`src/rtl/fifo_wr_strobes_pkg.sv`:
```
// Shared lane/offset constants and the byte-offset-to-lane helper for the SDMAC FIFO write-strobe decoder.
// Lanes are big-endian: offset 0 selects bits 31:24 (UU), offset 3 selects bits 7:0 (LL).
package fifo_wr_strobes_pkg;

  localparam int NUM_LANES = 4;

  localparam int LANE_UU = 3;
  localparam int LANE_UM = 2;
  localparam int LANE_LM = 1;
  localparam int LANE_LL = 0;

  localparam logic [1:0] OFS_UU = 2'b00;
  localparam logic [1:0] OFS_UM = 2'b01;
  localparam logic [1:0] OFS_LM = 2'b10;
  localparam logic [1:0] OFS_LL = 2'b11;

  typedef logic [NUM_LANES-1:0] lane_mask_t;

  // One-hot lane selected by a byte offset {BO1,BO0}.
  function automatic lane_mask_t byte_lane_mask(input logic [1:0] ofs);
    lane_mask_t m;
    m = '0;
    case (ofs)
      OFS_UU:  m[LANE_UU] = 1'b1;
      OFS_UM:  m[LANE_UM] = 1'b1;
      OFS_LM:  m[LANE_LM] = 1'b1;
      OFS_LL:  m[LANE_LL] = 1'b1;
      default: m = '0;
    endcase
    return m;
  endfunction

endpackage

```
`src/rtl/fifo_ws_decode.sv`:
```
// Pure combinational write-strobe equations: word terms OR'd with the byte-offset term.
// CONFLICT output exists only when FIFO_WS_CONFLICT_EN is defined.
module fifo_ws_decode
  import fifo_wr_strobes_pkg::*;
(
  input  logic [1:0] i_bo,
  input  logic       i_lhword,
  input  logic       i_llword,
  input  logic       i_lbyte_n,
  output lane_mask_t o_ws
`ifdef FIFO_WS_CONFLICT_EN
  ,
  output logic       o_conflict
`endif
);

  logic       w_byte;
  lane_mask_t w_byte_mask;
  lane_mask_t w_word_mask;

  assign w_byte      = ~i_lbyte_n;
  assign w_byte_mask = w_byte ? byte_lane_mask(i_bo) : '0;

  always_comb begin
    w_word_mask          = '0;
    w_word_mask[LANE_UU] = i_lhword;
    w_word_mask[LANE_UM] = i_lhword;
    w_word_mask[LANE_LM] = i_llword;
    w_word_mask[LANE_LL] = i_llword;
  end

  // Word and byte requests may coexist; the union of lanes is written.
  assign o_ws = w_word_mask | w_byte_mask;

`ifdef FIFO_WS_CONFLICT_EN
  assign o_conflict = w_byte & (i_lhword | i_llword);
`endif

endmodule

```
`src/rtl/fifo_wr_strobes.sv`:
```
// Byte-lane write-strobe decoder for the SDMAC 32-bit FIFO, optionally registered (OUT_REG).
// Optional CONFLICT output guarded by macro FIFO_WS_CONFLICT_EN.
module fifo_wr_strobes
  import fifo_wr_strobes_pkg::*;
#(
  parameter int OUT_REG = 1
) (
  input  logic CLK,
  input  logic RST_,
  input  logic BO0,
  input  logic BO1,
  input  logic LHWORD,
  input  logic LLWORD,
  input  logic LBYTE_,
  output logic UUWS,
  output logic UMWS,
  output logic LMWS,
  output logic LLWS
`ifdef FIFO_WS_CONFLICT_EN
  ,
  output logic CONFLICT
`endif
);

  lane_mask_t w_ws;
  lane_mask_t w_ws_out;
  logic       w_conflict;
  logic       w_conflict_out;

  fifo_ws_decode u_decode (
    .i_bo      ({BO1, BO0}),
    .i_lhword  (LHWORD),
    .i_llword  (LLWORD),
    .i_lbyte_n (LBYTE_),
    .o_ws      (w_ws)
`ifdef FIFO_WS_CONFLICT_EN
    ,
    .o_conflict(w_conflict)
`endif
  );

`ifndef FIFO_WS_CONFLICT_EN
  assign w_conflict = 1'b0;
`endif

  generate
    if (OUT_REG != 0) begin : g_reg
      lane_mask_t r_ws;
      logic       r_conflict;

      // No clock enable: reload every cycle, reset dominates the inputs.
      always_ff @(posedge CLK) begin
        if (!RST_) begin
          r_ws       <= '0;
          r_conflict <= 1'b0;
        end else begin
          r_ws       <= w_ws;
          r_conflict <= w_conflict;
        end
      end

      assign w_ws_out       = r_ws;
      assign w_conflict_out = r_conflict;
    end else begin : g_comb
      logic w_unused_clk_rst;
      assign w_unused_clk_rst = CLK ^ RST_;
      assign w_ws_out         = w_ws;
      assign w_conflict_out   = w_conflict;
    end
  endgenerate

  assign UUWS = w_ws_out[LANE_UU];
  assign UMWS = w_ws_out[LANE_UM];
  assign LMWS = w_ws_out[LANE_LM];
  assign LLWS = w_ws_out[LANE_LL];

`ifdef FIFO_WS_CONFLICT_EN
  assign CONFLICT = w_conflict_out;
`else
  logic w_unused_conflict;
  assign w_unused_conflict = w_conflict_out;
`endif

endmodule

```
`config.mk`:
```
export PLATFORM = ihp-sg13g2
export DESIGN_NAME = fifo_wr_strobes
export DESIGN_NICKNAME = d
export VERILOG_FILES = /design/src/rtl/fifo_wr_strobes_pkg.sv /design/src/rtl/fifo_ws_decode.sv /design/src/rtl/fifo_wr_strobes.sv
export SDC_FILE = /design/constraint.sdc
export NUM_CORES = 1
export LEC_CHECK = 0
export BUFFER_PORTS_ARGS = -buffer_cell sg13g2_buf_2
export CORE_AREA = 25 25 88 91
export CTS_CLUSTER_DIAMETER = 200
export CTS_CLUSTER_SIZE = 7
export DETAILED_ROUTE_END_ITERATION = 8
export DIE_AREA = 0 0 113 116
export PLACE_DENSITY = 0.33
export SYNTH_ARGS = -nofsm -noshare
export SYNTH_HDL_FRONTEND = slang
export SYNTH_SLANG_ARGS = --single-unit
```
`constraint.sdc`:
```
create_clock -name CLK -period 0.8 [get_ports CLK]
set_clock_uncertainty 0.05 [all_clocks]
set_input_delay 0.08 -clock CLK [delete_from_list [all_inputs] [get_ports CLK]]
set_output_delay 0.08 -clock CLK [all_outputs]
set_load 0.05 [all_outputs]
```
; Word level (Yosys, flattened, before mapping)
; Index checks and enable logic that the tools add are counted.
[word_totals]
wordCells = 11
reg_bits = 4
output_inout_bits = 4
in_bits = 7
[classes]
eq_ne = 3
muxes = 5
bitwise = 1
n_reduce_logical = 1
[op_table]
columns = operator, count
row1 = 2-bit == test (second input constant), 2
row2 = 1-bit two-way mux, 4
row3 = 4-bit two-way mux, 1
row4 = 4-bit bitwise OR, 1
row5 = 2-bit by 1-bit == test with 1-bit output (second input constant), 1
row6 = 2-bit zero test, 1

; Longest topological paths before layout
; Gate-level depths: netlist (run 1).
[depth]
depth_word = 4
mapped_depth = 2
depth_no_buf = 2

; Modules after synthesis
; A second synthesis (run 1) with hierarchy kept.
[unflattened]
cells_unflattened = 17
hier_area_um2 = 310.3
[modules_own_cells]
columns = mod, area_each_um2, seq_area_each_um2, cells_per_inst, instances
row1 = fifo_wr_strobes, 239.5, 196.0, 9, 1
row2 = fifo_ws_decode, 70.8, 0.0, 8, 1

; Worst setup path after synthesis (run 1)
; OpenSTA, ideal clock, no wires.
[synth_timing]
kind = input port to flip-flop
start = in LBYTE_
end = reg g_reg.r_ws[1]
arrival_ns = 0.249
path_buffers = 0
setup_time_ns = 0.127
setup_slack_ns = 0.374
t_required_ns = 0.623
stages = 2
path_cell_list = or2_1 > o21ai_1
[synth_between]
elab_chain_len = 2
[synth_lines]
columns = element, line_no
row1 = "start, declared", fifo_wr_strobes.sv:14  ; input logic LBYTE_,
row2 = 4-bit two-way mux, fifo_ws_decode.sv:22  ; assign w_byte_mask = w_byte ? byte_lane_mask(i_bo) : '0;
row3 = 4-bit bitwise OR, fifo_ws_decode.sv:33  ; assign o_ws = w_word_mask | w_byte_mask;
row4 = "end signal, assigned", fifo_wr_strobes.sv:57  ; r_ws <= w_ws;
row5 = "end, declared", fifo_wr_strobes.sv:48  ; lane_mask_t r_ws;
; Every way passes these cells.
; A chain may end at the register's enable or synchronous reset.

; Worst setup path after layout (run 1)
[layout_timing]
start = reg g_reg.r_ws[3]
end = out UUWS
[layout_lines]
columns = element, line_no
row1 = "end, declared", fifo_wr_strobes.sv:15  ; output logic UUWS,
; No word-level cell between the ends.

==> flow_metrics.tcl, run 1 <==
set metrics [dict create \
    status "finished clean" \
    cts.path.max_buffers 2 \
    top_usage_layer "Metal3" \
    grt_max_degree 5 \
    syn_inst 15 \
    numCtsBuffers 3 \
    finalInstanceArea_um2 428 \
    fmax_mhz 1740 \
    fin_tns_setup_ps 0 \
    cts_tree "built" \
    area_delta_synth_final_pct 48.4 \
    ys_types 6 \
    cp_cell_sequence "buf_2" \
    syn_avg_cell_area_um2 19.2 \
    grtUsagemetal4 0 \
    placed_cells 28 \
    required_ps 670 \
    clk_pin_slew_ps 30 \
    synth_seq_cells 4 \
    cts-htree-levels 1 \
    cpMaxStageDelayCell "dfrbpq_1" \
    grt_pass1_wl_mm 1.03 \
    remaining_drc_errors 0 \
    largest_reg_flops 4 \
    drt_first_pass_iters 2 \
    worstMarginPinSlew_ps 117 \
    end_kind "primary output" \
    pwr-share-seq 0.616 \
    coreArea_um2 4010 \
    grt_overflow_total 0 \
    internal-power_uw 376 \
    nWellTaps 0 \
    p_clk_frac 0.260 \
    die_area_um2 13100 \
    critPathTopFamily "flip-flops" \
    cp-start-kind "register" \
    rows 17 \
    ioPinCount 11 \
    antenna_cells 0 \
    wl_metal3_um 553 \
    cp_num_buf_inv 1 \
    initial_core_util 0.0719 \
    chipWidth_um 113 \
    wire_per_inst_um 23.0 \
    ant_nets 0 \
    die_h_um 116 \
    setup_viol 0 \
    crit_arrival_ps 450 \
    grt.metal3_usage 0.0244 \
    clockRootBuffer "buf_2" \
    utilization 0.107 \
    finalCriticalPeriod_ps 576 \
    p_sw_frac 0.187 \
    largestRegisters "g_reg.r_ws (4)" \
    postCtsSetupRepairBufs 0 \
    layout.nets 40 \
    p_per_area_nw_per_um2 1080 \
    p_sw_uw 86.5 \
    slew_headroom 0.953 \
    gr-usage-all-layers 0.00924 \
    ctsHoldBuffers 0 \
    leakage_nw 224 \
    path_max_fanout 1 \
    finalPower_uw 463 \
    finalWeightedCongestion 0.484 \
    routed_wl_um 713 \
    grt_util_metal2 0.0109 \
    slew_violations 0 \
    metal2_length_um 159 \
    dpl_cell_area_um2 401 \
    worstHoldPathType "primary input to register" \
    layout_common_cells "buf_2 (13), o21ai_1 (4), dfrbpq_1 (4), tiehi (4), nand2_1 (3)" \
    peakVddDrop_mv 3.32 \
    rsz0062_at_grt "false" \
    fillers 311 \
    drt-vias-per-instance 4.77 \
    largest_register "g_reg.r_ws" \
    post-route-period-util 0.720 \
    yosysTopAreaCellShare 0.679 \
    drt_iter0_markers 3 \
    critPathMaxStageDelay_ps 170 \
    p_comb_frac 0.124 \
    path_class "register to primary output" \
    clock-sinks 4 \
    num_vias 148 \
    grt_pass1_vias 178 \
    yosysTopAreaCell "dfrbpq_1" \
    maxCapViolCount 0 \
    cts_resized 0 \
    ys_seq_area_frac 0.679 \
    antenna_found_initial 0 \
    final_common_cell "buf_2" \
    ys_top_cells_by_area "dfrbpq_1 (68%), o21ai_1 (13%), nand2_1 (7.5%)" \
    metal4WireLength_um 0 \
    synth_area_um2 288 \
    yosys_warnings 1 \
    final_cells 31 \
    drive_gt1_frac 0.419 \
    portBuffers 10 \
    hold_viol 0 \
    fanout_violations 0 \
]
==> per-layer routing <==
metal   vias up  share of wire
Metal1       80              -
Metal2       68           0.22
Metal3        0           0.78
Metal4        0              0
Metal5        -              0
==> cells in the mapped netlist <==
cell / count
dfrbpq_1: 4
o21ai_1: 4
nand2_1: 3
nand2b_1: 2
or2_1: 1
tiehi: 1
==> cells by family (layout without fill, tap and decap cells) <==
kind of cell / after synthesis / after routing / synth area share
simple gates: 6 / 6 / 0.170
compound gates: 4 / 4 / 0.126
flops: 4 / 4 / 0.679
other cells: 1 / 4 / 0.0252
buf+inv: 0 / 13 / 0
==> cell type report <==
class                      instances  area [um^2]  area share
clock buffer                       3         27.2      0.0636
multi-input combinational         10         85.3       0.199
sequential                         4          196       0.458
tie                                4         29.0      0.0678
timing repair buffer              10         90.7       0.212
==> metrics by stage <==
step	hold slack, ps	worst slack, ps
floorplan	138	374
global placement	226	240
detailed placement	228	239
CTS	82.6	209
global route	92.8	193
finish	78.6	224
==> power groups by stage <==
stage               combinational, mW  clock, mW  sequential [mW]
finish                         0.0575      0.120            0.285
CTS                            0.0592      0.125            0.285
global placement               0.0591          0            0.287
floorplan                      0.0116          0            0.310
global route                   0.0634      0.135            0.286
detailed placement             0.0591          0            0.287
==> final timing paths <==
path | startpoint | to | slack [ps] | cells past startpoint
setup / recovery | g_reg.r_ws[3] | UUWS | 220 | 1
hold / removal | LHWORD | g_reg.r_ws[3] | 80 | 3
No activity file was read; power rests on OpenSTA's default activity.
==> run 2, diff against run 1 <==
--- a/config.mk
+++ b/config.mk
@@ -5,13 +5,14 @@
 export SDC_FILE = /design/constraint.sdc
 export NUM_CORES = 1
 export LEC_CHECK = 0
+export ABC_AREA = 1
 export BUFFER_PORTS_ARGS = -buffer_cell sg13g2_buf_2
 export CORE_AREA = 25 25 88 91
 export CTS_CLUSTER_DIAMETER = 200
 export CTS_CLUSTER_SIZE = 7
 export DETAILED_ROUTE_END_ITERATION = 8
 export DIE_AREA = 0 0 113 116
-export PLACE_DENSITY = 0.33
+export PLACE_DENSITY = 0.35
 export SYNTH_ARGS = -nofsm -noshare
 export SYNTH_HDL_FRONTEND = slang
 export SYNTH_SLANG_ARGS = --single-unit
==> run 2 against run 1 <==
  * Largest power group unchanged
  * Critical path depth unchanged
  * Flip-flop and latch count unchanged
  * Critical path type unchanged
  * Worst hold slack worse by 26 ps
  * Largest cell class unchanged
  * Sequential share of layout area down 5.8 points
==> flow_metrics.tcl, run 2 <==
set metrics [dict create \
    drt-vias-per-instance 4.17 \
    crit_arrival_ps 450 \
    setup_viol 0 \
    remaining_drc_errors 0 \
    fillers 313 \
    finalWeightedCongestion 0.500 \
    cp-start-kind "register" \
    worstHoldPathType "primary input to register" \
    ys_types 12 \
    clock-sinks 4 \
    initial_core_util 0.0873 \
    gr-usage-all-layers 0.00892 \
    area_delta_synth_final_pct 39.9 \
    syn_inst 20 \
    synth_common_cells "dfrbpq_1 (4), inv_1 (4), a21oi_2 (2), nor2b_1 (2)" \
    nWellTaps 0 \
    slew_violations 0 \
    largestRegisters "g_reg.r_ws (4)" \
    postCtsSetupRepairBufs 0 \
    ctsHoldBuffers 0 \
    syn_avg_cell_area_um2 17.5 \
    rows 17 \
    p_clk_frac 0.263 \
    worstMarginPinSlew_ps 116 \
    pwr-share-seq 0.603 \
    internal-power_uw 378 \
    fin_tns_setup_ps 0 \
    grt_overflow_total 0 \
    p_sw_uw 92.3 \
    antenna_found_initial 0 \
    critPathMaxStageDelay_ps 170 \
    status "finished clean" \
    routed_wl_um 787 \
    required_ps 670 \
    antenna_cells 0 \
    rsz0062_at_grt "false" \
    peakVddDrop_mv 1.68 \
    portBuffers 10 \
    synth_area_um2 350 \
    clockRootBuffer "buf_2" \
    grt_pass1_wl_mm 1.06 \
    end_kind "primary output" \
    drt_iter0_markers 2 \
    ioPinCount 11 \
    numCtsBuffers 3 \
    cts_tree "built" \
    yosys_warnings 1 \
    metal2_length_um 320 \
    p_comb_frac 0.134 \
    wl_metal3_um 466 \
    cts.path.max_buffers 2 \
    ant_nets 0 \
    die_area_um2 13100 \
    finalCriticalPeriod_ps 575 \
    drt_first_pass_iters 2 \
    synth_seq_cells 4 \
    synth-main-ff-cell "dfrbpq_1" \
    grt_max_degree 5 \
    path_class "register to primary output" \
    drive_gt1_frac 0.556 \
    cts_resized 0 \
    regArea_um2 196 \
    ys_top_cells_by_area "dfrbpq_1 (56%), a21oi_2 (8.3%), inv_1 (6.2%)" \
    layout_common_cells "buf_2 (13), inv_1 (4), dfrbpq_1 (4), tiehi (4)" \
    cp_cell_sequence "buf_2" \
    p_per_area_nw_per_um2 960 \
    p_sw_frac 0.196 \
    layout.nets 45 \
    path_max_fanout 1 \
    cts-htree-levels 1 \
    fmax_mhz 1740 \
    slew_headroom 0.954 \
    cp_num_buf_inv 1 \
    multi_input_area_um2 118 \
    finalWorstSetupSlack_ps 225 \
    cpMaxStageDelayCell "dfrbpq_1" \
    coreArea_um2 4010 \
    clk_pin_slew_ps 30 \
    finalPower_uw 471 \
    critPathTopFamily "flip-flops" \
    metal4WireLength_um 0 \
    maxCapViolCount 0 \
    grt_pass1_vias 166 \
    post-route-period-util 0.719 \
    ys_seq_area_frac 0.560 \
    largest_register "g_reg.r_ws" \
    placed_cells 33 \
    final_cells 36 \
    hold_viol 0 \
    yosysTopAreaCellShare 0.560 \
    utilization 0.122 \
    leakage_nw 219 \
    post-place-ws_ps 263 \
    fanout_violations 0 \
    final_common_cell "buf_2" \
    num_vias 150 \
    yosysTopAreaCell "dfrbpq_1" \
    largest_reg_flops 4 \
    chipWidth_um 113 \
    wire_per_inst_um 21.9 \
    die_h_um 116 \
]
[run 2: power by group through the flow]
stage | clock [mW] | combinational [mW] | sequential, mW
floorplan | 0 | 0.0178 | 0.306
finish | 0.124 | 0.0630 | 0.284
global route | 0.135 | 0.0684 | 0.284
CTS | 0.128 | 0.0644 | 0.284
global placement | 0 | 0.0639 | 0.286
detailed placement | 0 | 0.0643 | 0.286
[run 2: final cells by class]
class | count | share of cell area
Multi-Input combinational cell | 10 | 0.241
Tie cell | 4 | 0.0593
Clock buffer | 3 | 0.0556
Sequential cell | 4 | 0.400
Inverter | 5 | 0.0593
Timing Repair Buffer | 10 | 0.185
[run 2: metal layers]
metal | track usage | share of wire | up-vias
Metal5 | 0 | 0 | -
Metal4 | 0 | 0 | 0
Metal3 | 0.0174 | 0.59 | 0
Metal2 | 0.0183 | 0.41 | 59
Metal1 | - | - | 91
[run 2: worst paths after layout]
check | from | endpoint | slack, ps | depth (start not counted)
setup / recovery | g_reg.r_ws[3] | UUWS | 220 | 1
hold / removal | RST_ | g_reg.r_ws[2] | 50 | 2
[run 2: kinds of logic (layout without fill, tap and decap cells)]
family	after synthesis	count (layout)	share of synthesized area
other	1	4	0.0207
buffers and inverters	5	18	0.0829
AND/OR/NAND/NOR	7	7	0.228
AO/OA/AOI/OAI	3	3	0.109
flip-flops	4	4	0.560
[run 2: metrics by stage]
stage	instance area (um^2)	hold WS [ps]
CTS	490	52.6
global placement	463	200
global route	490	51.6
finish	490	52.7
floorplan	372	120
detailed placement	463	200
